The PDK used here is IHP SG13G2 with a modified .lib file: the timing, capacitance and power values were changed, while the .lef, .gds and wire RC files are unchanged. All results below are for the modified .lib, and differ from what the original PDK gives.

### src/rtl/amba_pkg.sv
// amba_pkg: shared AHB-lite types, bus widths and byte-enable helpers.
//   DWIDTH / AWIDTH : data and byte-address bus widths
//   htrans_t        : transfer type encoding
//   HSIZE_*         : supported transfer sizes
//   slv_state_t     : responder FSM states
//   be_from_size()  : lane enables for a transfer size and address offset
//   size_ok()       : 1 when the transfer size is one the responder stores/returns
package amba_pkg;

   localparam int DWIDTH = 32;
   localparam int AWIDTH = 32;

   typedef enum logic [1:0] {
      HTRANS_IDLE   = 2'b00,
      HTRANS_BUSY   = 2'b01,
      HTRANS_NONSEQ = 2'b10,
      HTRANS_SEQ    = 2'b11
   } htrans_t;

   localparam logic [2:0] HSIZE_BYTE = 3'd0;
   localparam logic [2:0] HSIZE_HALF = 3'd1;
   localparam logic [2:0] HSIZE_WORD = 3'd2;

   typedef enum logic [1:0] {
      ST_IDLE = 2'd0,
      ST_WAIT = 2'd1,
      ST_DATA = 2'd2
   } slv_state_t;

   // Unsupported sizes produce no lane enables, so they never write.
   function automatic logic [3:0] be_from_size(input logic [2:0] hsize, input logic [1:0] addr);
      logic [3:0] be;
      be = 4'b0000;
      case (hsize)
         HSIZE_BYTE: be = 4'b0001 << addr;
         HSIZE_HALF: be = addr[1] ? 4'b1100 : 4'b0011;
         HSIZE_WORD: be = 4'b1111;
         default:    be = 4'b0000;
      endcase
      return be;
   endfunction

   function automatic logic size_ok(input logic [2:0] hsize);
      logic ok;
      case (hsize)
         HSIZE_BYTE, HSIZE_HALF, HSIZE_WORD: ok = 1'b1;
         default:                            ok = 1'b0;
      endcase
      return ok;
   endfunction

endpackage

### src/rtl/amba_be_ram.sv
// amba_be_ram: DEPTH x 32-bit storage with a byte-lane-masked write port
// and a combinational read port. Contents are not reset.
//   clk   : write clock
//   we    : write strobe
//   be    : per-lane write enables (lane 0 = bits 7:0)
//   waddr : write word index
//   wdata : write data, lane n taken from bits 8n+7:8n
//   raddr : read word index
//   rdata : stored word at raddr (combinational)
module amba_be_ram
   import amba_pkg::*;
#(
   parameter int DEPTH = 16,
   localparam int IW   = $clog2(DEPTH)
) (
   input  logic              clk,
   input  logic              we,
   input  logic [3:0]        be,
   input  logic [IW-1:0]     waddr,
   input  logic [DWIDTH-1:0] wdata,
   input  logic [IW-1:0]     raddr,
   output logic [DWIDTH-1:0] rdata
);

   logic [DWIDTH-1:0] mem_r [DEPTH];

   // Lane-masked write; unenabled lanes keep their previous contents.
   always_ff @(posedge clk) begin
      for (int b = 0; b < 4; b++) begin
         if (we && be[b]) begin
            mem_r[waddr][8*b +: 8] <= wdata[8*b +: 8];
         end
      end
   end

   assign rdata = mem_r[raddr];

endmodule

### src/rtl/amba_slave_mem.sv
// amba_slave_mem: AHB-lite memory responder with programmable wait states.
// Sole slave on the bus, so there is no hsel and every response is OKAY.
//   clk, rst_n : clock (rising edge), asynchronous active-low reset
//   haddr      : byte address (address phase)
//   hwrite     : 1 = write, 0 = read (address phase)
//   hsize      : 0 byte, 1 half, 2 word; larger sizes complete but do nothing
//   htrans     : IDLE/BUSY ignored, NONSEQ/SEQ start a transfer
//   hwdata     : write data (data phase), narrow data replicated on all lanes
//   hready     : low during inserted wait cycles, high otherwise
//   hrdata     : read data, valid while hready=1 in a read data phase
module amba_slave_mem
   import amba_pkg::*;
#(
   parameter int DEPTH       = 16,
   parameter int WAIT_STATES = 0
) (
   input  logic              clk,
   input  logic              rst_n,
   input  logic [AWIDTH-1:0] haddr,
   input  logic              hwrite,
   input  logic [2:0]        hsize,
   input  logic [1:0]        htrans,
   input  logic [DWIDTH-1:0] hwdata,
   output logic              hready,
   output logic [DWIDTH-1:0] hrdata
);

   localparam int         IW       = $clog2(DEPTH);
   localparam logic [3:0] WS_INIT  = 4'(WAIT_STATES);
   localparam logic       HAS_WAIT = (WAIT_STATES > 0);

   slv_state_t        state_r, state_s;
   logic [3:0]        cnt_r, cnt_s;
   logic [IW+1:0]     addr_r;
   logic              write_r;
   logic [2:0]        size_r;
   logic [DWIDTH-1:0] hrdata_r;

   logic              hready_s;
   logic              accept_s;
   logic              data_s;
   logic              rd_phase_s;
   logic [3:0]        be_s;
   logic [DWIDTH-1:0] ram_rdata_s;
   logic [DWIDTH-1:0] rd_word_s;

   assign hready_s   = (state_r != ST_WAIT);
   assign accept_s   = hready_s & htrans[1];
   assign data_s     = (state_r == ST_DATA);
   assign rd_phase_s = data_s & ~write_r;
   assign be_s       = be_from_size(size_r, addr_r[1:0]);

   // Next-state and wait-counter logic.
   always_comb begin
      state_s = state_r;
      cnt_s   = cnt_r;
      case (state_r)
         ST_IDLE, ST_DATA: begin
            if (accept_s && HAS_WAIT) begin
               state_s = ST_WAIT;
               cnt_s   = WS_INIT;
            end else if (accept_s) begin
               state_s = ST_DATA;
               cnt_s   = 4'd0;
            end else begin
               state_s = ST_IDLE;
               cnt_s   = 4'd0;
            end
         end
         ST_WAIT: begin
            cnt_s = cnt_r - 4'd1;
            if (cnt_r == 4'd1) begin
               state_s = ST_DATA;
            end else begin
               state_s = ST_WAIT;
            end
         end
         default: begin
            state_s = ST_IDLE;
            cnt_s   = 4'd0;
         end
      endcase
   end

   // FSM state and wait counter registers.
   always_ff @(posedge clk or negedge rst_n) begin
      if (!rst_n) begin
         state_r <= ST_IDLE;
         cnt_r   <= 4'd0;
      end else begin
         state_r <= state_s;
         cnt_r   <= cnt_s;
      end
   end

   // Address-phase latch; only updated when a transfer is accepted.
   always_ff @(posedge clk or negedge rst_n) begin
      if (!rst_n) begin
         addr_r  <= '0;
         write_r <= 1'b0;
         size_r  <= 3'd0;
      end else if (accept_s) begin
         addr_r  <= haddr[IW+1:0];
         write_r <= hwrite;
         size_r  <= hsize;
      end
   end

   // Upper address bits are dropped, so the array aliases every DEPTH*4 bytes.
   amba_be_ram #(
      .DEPTH (DEPTH)
   ) u_ram (
      .clk   (clk),
      .we    (data_s & write_r),
      .be    (be_s),
      .waddr (addr_r[IW+1:2]),
      .wdata (hwdata),
      .raddr (addr_r[IW+1:2]),
      .rdata (ram_rdata_s)
   );

   assign rd_word_s = size_ok(size_r) ? ram_rdata_s : '0;

   // Remember the last returned read word so hrdata holds between reads.
   always_ff @(posedge clk or negedge rst_n) begin
      if (!rst_n) begin
         hrdata_r <= '0;
      end else if (rd_phase_s) begin
         hrdata_r <= rd_word_s;
      end
   end

   // The read word is taken straight from the array during the data phase so a
   // write committed on the preceding edge is already visible.
   assign hrdata = rd_phase_s ? rd_word_s : hrdata_r;
   assign hready = hready_s;

endmodule

### config.mk
export PLATFORM = ihp-sg13g2
export DESIGN_NAME = amba_slave_mem
export DESIGN_NICKNAME = d
export VERILOG_FILES = /design/src/rtl/amba_pkg.sv /design/src/rtl/amba_be_ram.sv /design/src/rtl/amba_slave_mem.sv
export SDC_FILE = /design/constraint.sdc
export NUM_CORES = 1
export LEC_CHECK = 0
export ABC_AREA = 1
export BUFFER_PORTS_ARGS = -buffer_cell sg13g2_buf_2
export CAP_MARGIN = 40
export CORE_ASPECT_RATIO = 1.2
export CORE_UTILIZATION = 50
export DETAILED_ROUTE_END_ITERATION = 6
export GPL_TIMING_DRIVEN = 0
export HOLD_SLACK_MARGIN = 0.1
export LIB_FILES = /design/modified/sg13g2_stdcell_typ_1p20V_25C.lib
export PLACE_DENSITY = 0.71
export SYNTH_ARGS = -nofsm -noshare
export SYNTH_HDL_FRONTEND = slang
export SYNTH_HIERARCHICAL = 1
export SYNTH_SLANG_ARGS = --single-unit
### constraint.sdc
create_clock -name clk -period 1.5 [get_ports clk]
set_input_delay 0.075 -clock clk [delete_from_list [all_inputs] [get_ports clk]]
set_output_delay 0.075 -clock clk [all_outputs]
set_load 0.05 [all_outputs]
### ihp-sg13g2_excerpts/config.mk
# Excerpt of ihp-sg13g2/config.mk
# A value set with ?= is a default, which the design's own settings replace.
export DONT_USE_CELLS += \
sg13g2_lgcp_1 \
sg13g2_sighold \
sg13g2_slgcp_1 \
sg13g2_dfrbp_2
export IO_PLACER_V ?= Metal2
export IO_PLACER_H ?= Metal3
export CORE_MARGIN ?= 17.5
export PLACE_DENSITY ?= 0.65
export MIN_ROUTING_LAYER    ?= Metal2
export MAX_ROUTING_LAYER    ?= Metal5
### ihp-sg13g2_excerpts/tech.lef
# Excerpt of ihp-sg13g2/lef/sg13g2_tech.lef
LAYER Metal2
  TYPE ROUTING ;
  DIRECTION VERTICAL ;
  PITCH 0.48 ;
  WIDTH 0.20 ;
END Metal2
LAYER Metal3
  TYPE ROUTING ;
  DIRECTION HORIZONTAL ;
  PITCH 0.42 ;
  WIDTH 0.20 ;
END Metal3
LAYER Metal4
  TYPE ROUTING ;
  DIRECTION VERTICAL ;
  PITCH 0.48 ;
  WIDTH 0.20 ;
END Metal4
LAYER Metal5
  TYPE ROUTING ;
  DIRECTION HORIZONTAL ;
  PITCH 0.42 ;
  WIDTH 0.20 ;
END Metal5
# Excerpt of ihp-sg13g2/lef/sg13g2_stdcell.lef
SITE CoreSite
  CLASS CORE ;
  SIZE 0.48 BY 3.78 ;
END CoreSite
### ihp-sg13g2_excerpts/setRC.tcl
# Excerpt of ihp-sg13g2/setRC.tcl
# Resistance in kohm and capacitance in pF, per um of wire. Final timing uses extracted values instead.
set_layer_rc -layer Metal2 -resistance 2.53519E-03 -capacitance 1.69121E-04
set_layer_rc -layer Metal3 -resistance 1.54329E-03 -capacitance 1.82832E-04
set_layer_rc -layer Metal4 -resistance 6.31424E-04 -capacitance 1.66454E-04
set_layer_rc -layer Metal5 -resistance 6.84051E-04 -capacitance 8.57431E-05
set_wire_rc -signal -resistance 2.07259E-03 -capacitance 1.73072E-04
set_wire_rc -clock -resistance 2.48603E-03 -capacitance 1.44812E-04
### ihp-sg13g2_excerpts/modified/cells.lib
/* Modified .lib (not the original IHP SG13G2 values) */
/* An excerpt, not the whole library; the values are the modified ones that the flow read. It holds,
   for a selection of cell families, the type with the most instances after synthesis (run 1). Some
   cells of the worst setup path after layout (run 1) are included. Delay tables are given for some
   arcs of that path, cut to the rows and columns near its slews and loads. Further tables are
   examples, with their first few index points only. Everything else is left out. */
/* /design/modified/sg13g2_stdcell_typ_1p20V_25C.lib (modified) */
library (sg13g2_stdcell_typ_1p20V_25C) {
  delay_model : table_lookup;
  capacitive_load_unit (1,pf);
  leakage_power_unit : "1pW";
  time_unit : "1ns";
  voltage_unit : "1V";
  nom_voltage : 1.2;
  power_lut_template (POWER_7x7ds1) {
    variable_1 : input_transition_time;
    variable_2 : total_output_net_capacitance;
  }
  lu_table_template (TIMING_DELAY_7x7ds1) {
    variable_1 : input_net_transition;
    variable_2 : total_output_net_capacitance;
  }
  power_lut_template (passive_POWER_7x1ds1) {
    variable_1 : input_transition_time;
  }
  cell (sg13g2_a21oi_1) {
    area : 9.072;
    cell_leakage_power : 157.978;
    pin (Y) {
      direction : "output";
      function : "!((A1*A2)+B1)";
      timing () {
        related_pin : "A1";
        timing_sense : negative_unate;
        timing_type : combinational;
        cell_rise (TIMING_DELAY_7x7ds1) {
          index_1 ("0.0186, 0.0966");
          index_2 ("0.001, 0.0234, 0.039");
          values ( \
            "0.0516012, 0.196573, 0.29561", \
            "0.0799126, 0.232278, 0.331781" \
          );
        }
      }
    }
    pin (A1) {
      direction : "input";
      capacitance : 0.00241114;
    }
    pin (A2) {
      direction : "input";
      capacitance : 0.00243959;
    }
    pin (B1) {
      direction : "input";
      capacitance : 0.00230263;
    }
  }
  cell (sg13g2_buf_1) {
    area : 7.2576;
    pin (X) {
      direction : "output";
      function : "A";
      timing () {
        related_pin : "A";
        timing_sense : positive_unate;
        timing_type : combinational;
        cell_rise (TIMING_DELAY_7x7ds1) {
          index_1 ("0.0186, 0.0966, 0.174");
          index_2 ("0.0234, 0.039, 0.0648, 0.108");
          values ( \
            "0.123387, 0.170013, 0.246976, 0.375537", \
            "0.159674, 0.206376, 0.283218, 0.411976", \
            "0.182734, 0.229347, 0.306319, 0.434904" \
          );
        }
      }
    }
    pin (A) {
      direction : "input";
      capacitance : 0.00190125;
    }
  }
  cell (sg13g2_buf_8) {
    area : 23.5872;
    cell_leakage_power : 900.497;
    pin (X) {
      direction : "output";
      function : "A";
      timing () {
        related_pin : "A";
        timing_sense : positive_unate;
        timing_type : combinational;
        cell_rise (TIMING_DELAY_7x7ds1) {
          index_1 ("0.0186, 0.0966, 0.174");
          index_2 ("0.001, 0.1872, 0.312");
          values ( \
            "0.0597813, 0.137721, 0.184658", \
            "0.100236, 0.179434, 0.226212", \
            "0.126555, 0.207854, 0.254532" \
          );
        }
        cell_fall (TIMING_DELAY_7x7ds1) {
          index_1 ("0.0966, 0.174");
          index_2 ("0.001, 0.1872");
          values ( \
            "0.107212, 0.178638", \
            "0.133683, 0.207424" \
          );
        }
      }
    }
    pin (A) {
      direction : "input";
      capacitance : 0.00719526;
    }
  }
  cell (sg13g2_dfrbpq_1) {
    area : 48.9888;
    cell_leakage_power : 1077.19;
    pin (Q) {
      direction : "output";
      function : "IQ";
    }
    pin (CLK) {
      direction : "input";
      capacitance : 0.00229883;
      internal_power () {
        rise_power (passive_POWER_7x1ds1) {
          index_1 ("0.0186, 0.0966, 0.174");
          values ( \
            "0.0123724, 0.0119398, 0.0119693" \
          );
        }
      }
    }
    pin (D) {
      direction : "input";
      capacitance : 0.00117828;
    }
    pin (RESET_B) {
      direction : "input";
      capacitance : 0.00422193;
    }
    ff (IQ,IQN) {
      clear : "RESET_B'";
      clocked_on : "CLK";
      next_state : "D";
    }
  }
  cell (sg13g2_dfrbpq_2) {
    area : 50.8032;
    pin (Q) {
      direction : "output";
      function : "IQ";
      timing () {
        related_pin : "CLK";
        timing_sense : non_unate;
        timing_type : rising_edge;
        cell_rise (TIMING_DELAY_7x7ds1) {
          index_1 ("0.0186, 0.0966, 0.174");
          index_2 ("0.001, 0.0468, 0.078");
          values ( \
            "0.247869, 0.354083, 0.41855", \
            "0.303441, 0.409642, 0.47406", \
            "0.341458, 0.447635, 0.511993" \
          );
        }
      }
    }
    pin (CLK) {
      direction : "input";
      capacitance : 0.00230662;
    }
    pin (D) {
      direction : "input";
      capacitance : 0.00118132;
    }
    pin (RESET_B) {
      direction : "input";
      capacitance : 0.0042585;
    }
    ff (IQ,IQN) {
      clear : "RESET_B'";
      clocked_on : "CLK";
      next_state : "D";
    }
  }
  cell (sg13g2_inv_1) {
    area : 5.4432;
    cell_leakage_power : 132.307;
    pin (Y) {
      direction : "output";
      function : "!(A)";
      timing () {
        related_pin : "A";
        timing_sense : negative_unate;
        timing_type : combinational;
        cell_rise (TIMING_DELAY_7x7ds1) {
          index_1 ("0.0186, 0.0966, 0.174");
          index_2 ("0.001, 0.0234");
          values ( \
            "0.0283793, 0.117158", \
            "0.0549701, 0.175783", \
            "0.0682538, 0.222221" \
          );
        }
      }
    }
    pin (A) {
      direction : "input";
      capacitance : 0.00206456;
    }
  }
  cell (sg13g2_nand2_1) {
    area : 7.2576;
    cell_leakage_power : 155.992;
    pin (Y) {
      direction : "output";
      function : "!(A*B)";
      internal_power () {
        related_pin : "B";
        rise_power (POWER_7x7ds1) {
          index_1 ("0.0186, 0.0966, 0.174");
          index_2 ("0.001, 0.0234, 0.039");
          values ( \
            "0.00285804, 0.00307421, 0.00303805", \
            "0.00263453, 0.00287476, 0.00288238", \
            "0.00280498, 0.00278441, 0.00283878" \
          );
        }
      }
    }
    pin (A) {
      direction : "input";
      capacitance : 0.00256848;
    }
    pin (B) {
      direction : "input";
      capacitance : 0.00265053;
    }
  }
  cell (sg13g2_nand2_2) {
    area : 10.8864;
    pin (Y) {
      direction : "output";
      function : "!(A*B)";
      timing () {
        related_pin : "A";
        timing_sense : negative_unate;
        timing_type : combinational;
        cell_fall (TIMING_DELAY_7x7ds1) {
          index_1 ("0.0186, 0.0966, 0.174");
          index_2 ("0.0468, 0.078");
          values ( \
            "0.124632, 0.189135", \
            "0.164788, 0.230075", \
            "0.199668, 0.26896" \
          );
        }
      }
    }
    pin (A) {
      direction : "input";
      capacitance : 0.00497654;
    }
    pin (B) {
      direction : "input";
      capacitance : 0.00508469;
    }
  }
  cell (sg13g2_nand3_1) {
    area : 9.072;
    pin (Y) {
      direction : "output";
      function : "!(A*B*C)";
      timing () {
        related_pin : "B";
        timing_sense : negative_unate;
        timing_type : combinational;
        cell_rise (TIMING_DELAY_7x7ds1) {
          index_1 ("0.0186, 0.0966, 0.174");
          index_2 ("0.001, 0.0234, 0.039");
          values ( \
            "0.0286511, 0.0903024, 0.132329", \
            "0.0553356, 0.13233, 0.175492", \
            "0.0699664, 0.166263, 0.213948" \
          );
        }
      }
      timing () {
        related_pin : "C";
        timing_sense : negative_unate;
        timing_type : combinational;
        cell_rise (TIMING_DELAY_7x7ds1) {
          index_1 ("0.174, 0.3294");
          index_2 ("0.0234, 0.039, 0.0648");
          values ( \
            "0.169942, 0.217286, 0.289101", \
            "0.224647, 0.283023, 0.365495" \
          );
        }
      }
    }
    pin (A) {
      direction : "input";
      capacitance : 0.002563;
    }
    pin (B) {
      direction : "input";
      capacitance : 0.00267845;
    }
    pin (C) {
      direction : "input";
      capacitance : 0.00265146;
    }
  }
  cell (sg13g2_nor2_2) {
    area : 10.8864;
    cell_leakage_power : 227.23;
    pin (Y) {
      direction : "output";
      function : "!(A+B)";
      timing () {
        related_pin : "A";
        timing_sense : negative_unate;
        timing_type : combinational;
        cell_rise (TIMING_DELAY_7x7ds1) {
          index_1 ("0.0186, 0.0966, 0.174");
          index_2 ("0.001, 0.0234, 0.039");
          values ( \
            "0.0547585, 0.147622, 0.210668", \
            "0.0871921, 0.190288, 0.254441", \
            "0.103681, 0.223415, 0.291309" \
          );
        }
      }
    }
    pin (A) {
      direction : "input";
      capacitance : 0.00528102;
    }
    pin (B) {
      direction : "input";
      capacitance : 0.00509993;
    }
  }
  cell (sg13g2_o21ai_1) {
    area : 9.072;
    cell_leakage_power : 219.087;
    pin (Y) {
      direction : "output";
      function : "!((A1+A2)*B1)";
      timing () {
        related_pin : "A1";
        timing_sense : negative_unate;
        timing_type : combinational;
        cell_rise (TIMING_DELAY_7x7ds1) {
          index_1 ("0.0186, 0.0966, 0.174");
          index_2 ("0.001, 0.0234, 0.039");
          values ( \
            "0.062831, 0.210209, 0.311125", \
            "0.0896274, 0.24067, 0.341852", \
            "0.107051, 0.266739, 0.368291" \
          );
        }
      }
      internal_power () {
        related_pin : "B1";
        rise_power (POWER_7x7ds1) {
          index_1 ("0.0186, 0.0966");
          index_2 ("0.001, 0.0234");
          values ( \
            "0.00300348, 0.00391429", \
            "0.00273149, 0.00349569" \
          );
        }
      }
    }
    pin (A1) {
      direction : "input";
      capacitance : 0.00300068;
    }
    pin (A2) {
      direction : "input";
      capacitance : 0.00297313;
    }
    pin (B1) {
      direction : "input";
      capacitance : 0.00285657;
    }
  }
  cell (sg13g2_tiehi) {
    area : 7.2576;
    cell_leakage_power : 120.777;
    pin (L_HI) {
      direction : "output";
      function : "1";
    }
  }
}
(results with the modified .lib)
# Cells and area after synthesis (run 1), for the excerpt's cell types
[synth_cell_usage] cell_type="nand2_1" count=1102 total_area_um2=7997.9
[synth_cell_usage] cell_type="o21ai_1" count=621 total_area_um2=5633.7
[synth_cell_usage] cell_type="dfrbpq_1" count=560 total_area_um2=27433.7
[synth_cell_usage] cell_type="nand3_1" count=373 total_area_um2=3383.9
[synth_cell_usage] cell_type="inv_1" count=222 total_area_um2=1208.4
[synth_cell_usage] cell_type="nand2_2" count=102 total_area_um2=1110.4
[synth_cell_usage] cell_type="buf_8" count=87 total_area_um2=2052.1
[synth_cell_usage] cell_type="buf_1" count=56 total_area_um2=406.4
[synth_cell_usage] cell_type="nor2_2" count=11 total_area_um2=119.8
[synth_cell_usage] cell_type="a21oi_1" count=4 total_area_um2=36.3
[synth_cell_usage] cell_type="tiehi" count=1 total_area_um2=7.3
[synth_cell_usage] cell_type="types not in the excerpt (10)" count=250 total_area_um2=3904.6
[synth_cell_usage] cell_type="all cells" count=3389 total_area_um2=53294.4

# Cell delays on the worst setup path of the routed design (run 1)
# With extracted wires. A load is pins plus wire; the timer also models wire resistance, so a delay can differ from the table's value at that load.
[layout_launch] path_kind="register to output" launch_clk_at_ns=0.3420
[layout_arcs] cell_type="dfrbpq_2" arc="CLK -> Q" edge_in_out="rise -> rise" wire_delay_in_ns=0.0000 in_slew_ns=0.0270 load_pF=0.0388 cell_delay_ns=0.3407 t_out_ns=0.6827
[layout_arcs] cell_type="buf_8" arc="A -> X" edge_in_out="rise -> rise" wire_delay_in_ns=0.0015 in_slew_ns=0.1315 load_pF=0.0242 cell_delay_ns=0.1221 t_out_ns=0.8063
[layout_arcs] cell_type="buf_1" arc="A -> X" edge_in_out="rise -> rise" wire_delay_in_ns=0.0002 in_slew_ns=0.0324 load_pF=0.0311 cell_delay_ns=0.1525 t_out_ns=0.9589
[layout_arcs] cell_type="buf_1" arc="A -> X" edge_in_out="rise -> rise" wire_delay_in_ns=0.0002 in_slew_ns=0.1416 load_pF=0.0706 cell_delay_ns=0.3115 t_out_ns=1.2707
[layout_arcs] cell_type="nand3_1" arc="C -> Y" edge_in_out="rise -> fall" wire_delay_in_ns=0.0016 in_slew_ns=0.3120 load_pF=0.0188 cell_delay_ns=0.2474 t_out_ns=1.5196
[layout_arcs] cell_type="nand3_1" arc="C -> Y" edge_in_out="fall -> rise" wire_delay_in_ns=0.0005 in_slew_ns=0.1925 load_pF=0.0256 cell_delay_ns=0.1830 t_out_ns=1.7031
[layout_arcs] cell_type="nand2_1" arc="A -> Y" edge_in_out="rise -> fall" wire_delay_in_ns=0.0009 in_slew_ns=0.1416 load_pF=0.0039 cell_delay_ns=0.0743 t_out_ns=1.7783
[layout_arcs] cell_type="nand3_1" arc="B -> Y" edge_in_out="fall -> rise" wire_delay_in_ns=0.0000 in_slew_ns=0.0532 load_pF=0.0065 cell_delay_ns=0.0573 t_out_ns=1.8356
[layout_arcs] cell_type="nand2_2" arc="A -> Y" edge_in_out="rise -> fall" wire_delay_in_ns=0.0000 in_slew_ns=0.0525 load_pF=0.0531 cell_delay_ns=0.1537 t_out_ns=1.9894
[layout_arcs] cell_type="buf_8" arc="A -> X" edge_in_out="fall -> fall" wire_delay_in_ns=0.0029 in_slew_ns=0.1602 load_pF=0.0581 cell_delay_ns=0.1507 t_out_ns=2.1430
[layout_capture] t_arrival_ns=2.1446 required_ns=1.4250 path_slack_ns=-0.7196

(results with the modified .lib)
==> results.cfg, run 1 <==
[global_route]
global_route.overflow_total = 0
gr-usage-all-layers_pct = 15.3
first_global_vias = 26000
maximum_number_of_pins_on_one_net_before_global_route_repair = 17
antenna_violations_before_repair = 0
grt_pass1_wl_mm = 218

[final_layout]
flow.area_growth_from_synthesis_pct = 42.4
layout-drive-gt1-share_pct = 20.9
final.fill_count = 4302
final_cell_count_no_fill = 4639
layout.nets = 4702
stdcell_area_sq_um = 75900

[clock_tree]
tritoncts = built
clock_tree_buffer_depth = 3
cts_inserted_buffers = 87
numClockSinks = 560
worst_skew_pair.late_latency_ps = 350
worst_setup_hold_path_clk_slew_ps = 30
clk_root_buffer_cell = buf_16
htreeDepth = 4

[detailed_routing]
ant_nets = 0
viasPerCell = 6.30
post_drt_wl_per_cell_um = 36.7
dr.pass1.iters = 5
routed-wl-metal3_mm = 67.1
routed_metal2_length_mm = 75.7
postRouteWirelength_mm = 170
num_vias = 29200
drt_drc_violations_left = 0
wl_metal4_mm = 26.2
detailedRoute.firstIterationViolations = 2986
topRoutingLayerUsed = Metal5

[place]
postPlaceCellArea_sq_um = 59400
pre_cts_ws_ps = -1040
portBuffers = 77
place_congestion = 0.506
detailed_place_hpwl_mm = 116
number_of_cells_in_the_design_after_placement = 4197

[timing]
unrepaired_setup_endpoints_after_global_routing = true
max_slew.worst_pin.slew_ps = 450
slew_viol_final = 0
fin_worst_skew_ps = 10.4
fin_crit_ps = 2220
final_clock_period_utilization_by_the_worst_path_pct = 148
fin_hold_ws_ps = 144
fanout_violations = 1
total_count_of_hold_check_failures_in_the_final_report = 0
final_setup_violation_count = 576
max_slew_margin_pct = 82.1
setup_tns_ps = -171100
worst_slack_ps = -720
achievable-frequency_ghz = 0.451

[critical_path]
reg2reg_to = hrdata_r[29]
worstPathArrival_ps = 2140
worst_setup_path_end_kind = output port
worst-setup-path-type = flop to output port
path_max_fanout = 8
worst_setup_path_start_kind = flop
worst_r2r_startpoint = addr_r[2]
regToRegSetupSlack_ps = -540
number_of_cells_on_the_worst_reg_to_reg_path = 17
required_worst_endpoint_ps = 1420

[job]
max_cap_violations = 0

[floorplanning]
io-pin-count = 105
floorplan.initialDensity_pct = 50.4
floorplan.rows = 94
floorplan.core_area_sq_um = 106000
floorplan.die.width_um = 333
die_area_sq_um = 131000
num_tap_cells = 0
die_height_um = 393

[logic_synthesis]
yosysTopAreaCellShare_pct = 51.5
synth_cell_type_count = 21
syn_area_sq_um = 53300
ys.warnings.count = 4
synth.ff_latch_count = 560
postSynthAreaPerCell_sq_um = 15.7
synth_sequential_area_ratio_pct = 51.5
postSynthCellCount = 3389
synthDominantAreaCellType = dfrbpq_1
synth_area_leaders = dfrbpq_1 (51%), nand2_1 (15%), o21ai_1 (11%)

[pwr]
pwr_density_cell_nw_per_um2 = 687
power.combinational.fraction_pct = 18.0
power.share.switching_pct = 18.7
max_rail_drop_vdd_uv = 27100
pwr-share-clk_pct = 31.1
p_leak_nw = 5180
power_frac_seq_pct = 50.9
p_int_w = 0.0424
total_switching_power_w = 0.00977

[status]
status = finished, violations left
violations = max-fanout violations, negative setup slack

[min_path]
min_delay_worst_endpoint = u_ram/mem_r[2][8]
min-delay-start = hwdata[8]
hold_path_depth = 3
worst_hold_path_type = input port to flop
-- critical path, cell delays in order (launching register included) --
cell      delay, ps
dfrbpq_2        340
buf_8           120
buf_1           150
buf_1           310
nand3_1         250
nand3_1         180
nand2_1          70
nand3_1          60
nand2_2         150
buf_8           150
-- cells in the mapped netlist (all sizes together) --
library cell	count
nor3	1
a21oi	4
dfrbpq	560
nand3	373
nand2b	69
tiehi	1
nand4	6
nand2	1204
o21ai	621
inv	239
buf	295
nor2	16
-- final cells by class --
| class | instances | area (sq um) | share of cell area [%] |
|---|---|---|---|
| sequential | 560 | 27400 | 36.2 |
| multi-input combinational | 2294 | 19500 | 25.7 |
| timing repair buffer | 649 | 11800 | 15.6 |
| buffer | 287 | 7500 | 9.89 |
| clock buffer | 97 | 4400 | 5.80 |
| tie | 512 | 3720 | 4.90 |
| inverter | 239 | 1470 | 1.93 |
| antenna | 1 | 5.44 | 0.00717 |
-- timing repair --
item | in CTS | in global routing
gates resized for setup | 647 | 486
cloned | 0 | 0
setup buffers | 126 | 218
endpoints found under the setup margin | 576 | 576
hold buffers | 26 | 0
pin swaps | 117 | 129
hold endpoints to repair | 73 | 0
-- layer usage --
| layer | up-vias | GRT usage [%] |
|---|---|---|
| Metal1 | 13300 | - |
| Metal2 | 13600 | 36.3 |
| Metal3 | 2192 | 23.0 |
| Metal4 | 143 | 3.54 |
| Metal5 | - | 0 |
-- flip-flops by register name, summed over array words and instances, names as in the netlist --
name	cells
u_ram/mem_r	512
size_r	3
hrdata_r	32
write_r	1
cnt_r	4
state_r	2
addr_r	6
-- power groups by stage --
stage          clock, W  sequential (W)  combinational (W)
2_1_floorplan         0          0.0262            0.00466
3_3_place_gp          0          0.0265            0.00622
3_5_place_dp          0          0.0266            0.00663
4_1_cts          0.0161          0.0264            0.00828
5_1_grt          0.0167          0.0267            0.00991
6_report         0.0162          0.0266            0.00937
-- cells by family (layout without fill, tap and decap cells) --
| logic type | Yosys count | after routing | synth area share, % |
|---|---|---|---|
| other | 1 | 513 | 0.0136 |
| flip-flops | 560 | 560 | 51.5 |
| AO/OA/AOI/OAI | 625 | 625 | 10.6 |
| buffers and inverters | 534 | 1272 | 12.8 |
| AND/OR/NAND/NOR | 1669 | 1669 | 25.1 |
-- how the worst max path moves through the flow --
stage | startpoint | end | slack (ps)
finish | addr_r[3] | hrdata[1] | -720
global route | addr_r[3] | hrdata[1] | -780
CTS | addr_r[2] | hrdata[18] | -520
detailed placement | addr_r[2] | hrdata[19] | -1040
global placement | addr_r[2] | hrdata[18] | -500
floorplan | addr_r[4] | hrdata_r[17] | 40
-- cells in the final DEF, fill, tap and decap left out, types with 26 or more instances in the layout --
cell	instances
nand2_1	965
o21ai_1	621
dfrbpq_1	552
tiehi	512
nand3_1	373
buf_1	319
buf_16	306
nand2_2	239
buf_8	234
inv_1	219
buf_2	105
nand2b_1	69
buf_4	43
dlygate4sd3_1	26
-- per-stage QoR --
step	total power [W]	util (%)
6_report	0.0522	71.8
4_1_cts	0.0508	66.1
2_1_floorplan	0.0309	-
5_1_grt	0.0533	71.8
3_5_place_dp	0.0332	56.2
3_3_place_gp	0.0327	54.7
Note: power is estimated with default switching activity, not from simulation.
==> run 2: changes to the inputs <==
--- a/config.mk
+++ b/config.mk
@@ -12,2 +12,3 @@
 export CORE_UTILIZATION = 50
+export CTS_CLUSTER_DIAMETER = 150
 export DETAILED_ROUTE_END_ITERATION = 6
==> constraint.sdc (replaced) <==
create_clock -name clk -period 1.5 [get_ports clk]
set_input_delay 0.3 -clock clk [delete_from_list [all_inputs] [get_ports clk]]
set_output_delay 0.3 -clock clk [all_outputs]
set_load 0.05 [all_outputs]
(results with the modified .lib)
==> run 2 against run 1 <==
  * The run still ends with max-fanout violations, negative setup slack unresolved
  * Total power decreased by 1.8%
  * Routed wire length decreased by 9.9%
  * Sequential power about the same
  * Critical path depth unchanged
  * Fmax decreased by 5.2%
  * Sequential share of layout area increased by 3.6 points
  * Hold slack improved by 22 ps
  * Clock power about the same
  * Utilization decreased by 6.5 points
  * Combinational power decreased by 8.2%
  * Global-route usage decreased by 0.43 points
  * Critical path type unchanged
==> results.cfg, run 2 (synthesized netlist as in run 1, its figures left out) <==
[status]
status = finished, violations left
violations = max-fanout violations, negative setup slack

[final_layout]
layout-drive-gt1-share_pct = 18.5
largest_register_ff_count = 512
flow.area_growth_from_synthesis_pct = 29.5
layout.nets = 4445
largest_registers = u_ram/mem_r (512), hrdata_r (32), addr_r (6)
stdcell_area_sq_um = 69000
final_cell_count_no_fill = 4382
layout.cells.most_common = nand2_1
max_flop_register = u_ram/mem_r
most-common-layout-cells = nand2_1 (1016), o21ai_1 (621), dfrbpq_1 (556)

[clock_tree]
worst_skew_pair.late_latency_ps = 350
clk_root_buffer_cell = buf_16
worst_setup_hold_path_clk_slew_ps = 30
numClockSinks = 560
clock_tree_buffer_depth = 3
tritoncts = built
htreeDepth = 4
cts_inserted_buffers = 87

[critical_path]
worst_path_largest_cell_delay_ps = 340
required_worst_endpoint_ps = 1200
critical_path.top_delay_family = buffers and inverters
worstPathBufferInverterCount = 4
worst-setup-path-type = flop to output port
path_cells = buf_4, buf_1, buf_1, nand3_1, nand3_1, nand2_1, nand3_1, nand2_2, buf_8
path_max_fanout = 8
worst_path_most_repeated_cell = nand3_1
worst_setup_path_end_kind = output port
worst_path_max_delay_cell = buf_1
worstPathArrival_ps = 2040
worst_setup_path_start_kind = flop

[timing]
slew_viol_final = 0
fin_crit_ps = 2340
fin_worst_skew_ps = 15.9
fin_hold_ws_ps = 166
final_setup_violation_count = 576
fanout_violations = 1
total_count_of_hold_check_failures_in_the_final_report = 0
max_slew_margin_pct = 79.6
final_clock_period_utilization_by_the_worst_path_pct = 156
unrepaired_setup_endpoints_after_global_routing = true
achievable-frequency_ghz = 0.427
worst_slack_ps = -841
max_slew.worst_pin.slew_ps = 512

[pwr]
pwr_density_cell_nw_per_um2 = 742
p_leak_nw = 5720
max_rail_drop_vdd_uv = 30400

[floorplanning]
floorplan.die.width_um = 333
floorplan.core_area_sq_um = 106000
floorplan.rows = 94
floorplan.initialDensity_pct = 50.4
num_tap_cells = 0
io-pin-count = 105
die_area_sq_um = 131000
die_height_um = 393

[detailed_routing]
num_vias = 26900
dr.pass1.iters = 5
ant_nets = 0
detailedRoute.firstIterationViolations = 2228
post_drt_wl_per_cell_um = 35.0
postRouteWirelength_mm = 153
drt_drc_violations_left = 0
viasPerCell = 6.14

[place]
postPlaceCellArea_sq_um = 59400
number_of_cells_in_the_design_after_placement = 4195
place_congestion = 0.506
detailed_place_hpwl_mm = 116
portBuffers = 77

[global_route]
antenna_violations_before_repair = 0
global_route.overflow_total = 0
gr-usage-all-layers_pct = 14.8
grt_pass1_wl_mm = 211
maximum_number_of_pins_on_one_net_before_global_route_repair = 17
first_global_vias = 25300

[job]
max_cap_violations = 0

[min_path]
worst_hold_path_type = input port to flop
## run 2: final cells by class
class,count,area (sq um)
Antenna cell,1,5.44
Timing Repair Buffer,388,5990
Clock buffer,97,4400
Fill cell,5105,36700
Buffer,291,6700
Multi-Input combinational cell,2294,19300
Tie cell,512,3720
Inverter,239,1420
Sequential cell,560,27400
## run 2: final timing paths
check,cells after the start,startpoint,endpoint,slack [ps]
worst max-delay path,9,addr_r[3],hrdata[1],-840
worst min-delay path,3,haddr[2],addr_r[2],170
worst max register to register,20,addr_r[2],hrdata_r[10],-760
worst min register to register,2,u_ram/mem_r[9][11],u_ram/mem_r[9][11],380
max in group asynchronous,4,rst_n,hrdata_r[20],530
min in group asynchronous,2,rst_n,hrdata_r[1],520
## run 2: through the flow
stage          utilization [%]  setup WS, ps  total power [W]  setup TNS [ps]
4_1_cts                   64.3          -753           0.0506         -204230
3_3_place_gp              54.7          -731           0.0327         -108620
3_5_place_dp              56.2         -1250           0.0332         -304040
2_1_floorplan                -          32.9           0.0309               0
6_report                  65.3          -841           0.0512         -208640
5_1_grt                   65.3          -917           0.0525         -256470
## run 2: tightest hold or removal path, cell delays in order
cell and delay, ps:
buf_2 60, inv_1 40, o21ai_1 50
## run 2: where the power goes
| part | switching, W | total [W] | internal [W] |
|---|---|---|---|
| sequential | 0.000966 | 0.0265 | 0.0255 |
| clock | 0.00425 | 0.0162 | 0.0119 |
| combinational | 0.00403 | 0.00860 | 0.00457 |
## run 2: per-layer routing
metal	part of all wire, %	global-route usage (%)	wire, um
Metal2	45	34.5	69000
Metal5	0.44	0.0261	682
Metal3	42	23.2	65000
Metal4	12	3.06	18700
## run 2: timing repair
item / 4_1_cts / 5_1_grt
hold buffers: 1 / 0
hold endpoints to repair: 1 / 0
setup buffers: 61 / 48
setup endpoints to repair: 576 / 576
resized for setup: 532 / 110
pin swaps: 93 / 94
==> run 3: changes to the inputs <==
Settings changed: CTS_BUF_LIST from default to sg13g2_buf_4.
(results with the modified .lib)
==> run 3 against run 2 <==
  * The flow still finishes with violations (max-fanout violations, negative setup slack)
  * Cell count is 1.1% higher
  * First-iteration DRC count up 9.8%
  * Critical path type is now flop to flop
  * Largest power group unchanged
  * Non-clock buffer count grew 50
  * Worst setup slack got worse by 260 ps
  * Sequential cell count unchanged
==> results.cfg, run 3 (synthesized netlist as in run 1, its figures left out) <==
[clock_tree]
worst_skew_pair.late_latency_ps = 580
tritoncts = built
numClockSinks = 560
worst_setup_hold_path_clk_slew_ps = 60
htreeDepth = 4
clock_tree_buffer_depth = 3
clk_root_buffer_cell = buf_4
cts_inserted_buffers = 87

[final_layout]
layout.nets = 4495
stdcell_area_sq_um = 66900
layout-drive-gt1-share_pct = 18.1
flow.area_growth_from_synthesis_pct = 25.5
max_flop_register = u_ram/mem_r
final.fill_count = 5326
most-common-layout-cells = nand2_1 (1015), o21ai_1 (621), dfrbpq_1 (555)
antenna-diode-count = 0
layout.cells.most_common = nand2_1
largest_register_ff_count = 512
largest_registers = u_ram/mem_r (512), hrdata_r (32), addr_r (6)

[detailed_routing]
drt_drc_violations_left = 0
post_drt_wl_per_cell_um = 34.2
viasPerCell = 6.06
num_vias = 26900
detailedRoute.firstIterationViolations = 2446
dr.pass1.iters = 5
ant_nets = 0
postRouteWirelength_mm = 152

[critical_path]
worst_path_largest_cell_delay_ps = 340
required_worst_endpoint_ps = 1890
number_of_cells_on_the_worst_reg_to_reg_path = 27
worst_setup_path_start_kind = flop
worst_path_most_repeated_cell = buf_1
path_max_fanout = 8
worst_path_max_delay_cell = dfrbpq_2
worst_setup_path_end_kind = flop
worst-setup-path-type = flop to flop
worstPathArrival_ps = 2990

[job]
max_cap_violations = 0

[timing]
unrepaired_setup_endpoints_after_global_routing = true
final_clock_period_utilization_by_the_worst_path_pct = 173
slew_viol_final = 0
total_count_of_hold_check_failures_in_the_final_report = 0
fanout_violations = 1
fin_crit_ps = 2600
worst_slack_ps = -1100
fin_worst_skew_ps = 34.9
max_slew_margin_pct = 79.1
final_setup_violation_count = 577
max_slew.worst_pin.slew_ps = 524
achievable-frequency_ghz = 0.385

[floorplanning]
floorplan.rows = 94
die_height_um = 393
die_area_sq_um = 131000
floorplan.die.width_um = 333
floorplan.initialDensity_pct = 50.4
num_tap_cells = 0
floorplan.core_area_sq_um = 106000
io-pin-count = 105

[pwr]
p_int_w = 0.0331
total_switching_power_w = 0.00816
pwr-share-clk_pct = 15.1
pwr_density_cell_nw_per_um2 = 616
p_leak_nw = 5870
p_total_w = 0.0412
max_rail_drop_vdd_uv = 36300
power.share.switching_pct = 19.8
power_frac_seq_pct = 63.7
power.combinational.fraction_pct = 21.2

[place]
detailed_place_hpwl_mm = 116
place_congestion = 0.506
postPlaceCellArea_sq_um = 59400
portBuffers = 77

[global_route]
global_route.overflow_total = 0
gr-usage-all-layers_pct = 14.6
grt_pass1_wl_mm = 208
antenna_violations_before_repair = 0
maximum_number_of_pins_on_one_net_before_global_route_repair = 17
first_global_vias = 25200

[status]
violations = max-fanout violations, negative setup slack
status = finished, violations left

[min_path]
hold_path_depth = 3
worst_hold_path_type = input port to flop
run 3: layout make-up:
cell class              instances  area (sq um)  area share, %
plain buffers                 292          6720           10.1
clock buffers                  97          1410           2.11
inverters                     239          1430           2.14
multi-input cells            2294         19400           28.9
flip-flops and latches        560         27400           41.0
tie cells                     512          3720           5.56
repair buffers                437          6810           10.2
run 3: metrics by stage:
step	setup WS [ps]	TNS (ps)	utilization, %	std cells	hold WS [ps]
final	-1100	-214110	63.3	4431	170
after global routing	-1280	-275580	63.3	4431	104
after CTS	-965	-208250	61.7	4377	101
after detailed placement	-1250	-304040	56.2	4195	368
after global placement	-731	-108620	54.7	3977	364
after floorplan	32.9	0	-	3900	352
run 3: timing repair:
item / CTS / global route
setup buffers: 59 / 51
endpoints found under the setup margin: 577 / 577
gates resized for setup: 521 / 135
hold buffers: 27 / 11
pin swaps: 90 / 110
hold endpoints to repair: 75 / 44
run 3: final timing paths:
| path | startpoint | endpoint | slack [ps] |
|---|---|---|---|
| setup / recovery | addr_r[2] | hrdata_r[21] | -1100 |
| hold reg to reg | u_ram/mem_r[2][0] | u_ram/mem_r[2][0] | 390 |
| setup reg to reg | addr_r[2] | hrdata_r[21] | -1100 |
| min in group asynchronous | rst_n | hrdata_r[31] | 280 |
| max in group asynchronous | rst_n | hrdata_r[20] | 750 |
| hold / removal | hwdata[17] | u_ram/mem_r[0][17] | 170 |
run 3: power groups by stage:
stage	registers (W)	logic (W)	clock network [W]
after floorplan	0.0262	0.00466	0
final	0.0263	0.00873	0.00622
after global routing	0.0264	0.00932	0.00671
after detailed placement	0.0266	0.00662	0
after CTS	0.0263	0.00804	0.00616
after global placement	0.0265	0.00620	0
run 3: worst max-delay path: cells and delay by family, from the launching register on:
family / cells / cell delay [ps]
simple gates: 7 / 510
buf+inv: 20 / 1580
flops: 1 / 340
run 3: layer usage:
layer / up-vias / GRT usage (%) / wire length, um
Metal5: - / 0 / 685
Metal4: 65 / 2.63 / 17200
Metal1: 12900 / - / -
Metal3: 1453 / 23.1 / 64900
Metal2: 12400 / 34.1 / 68700
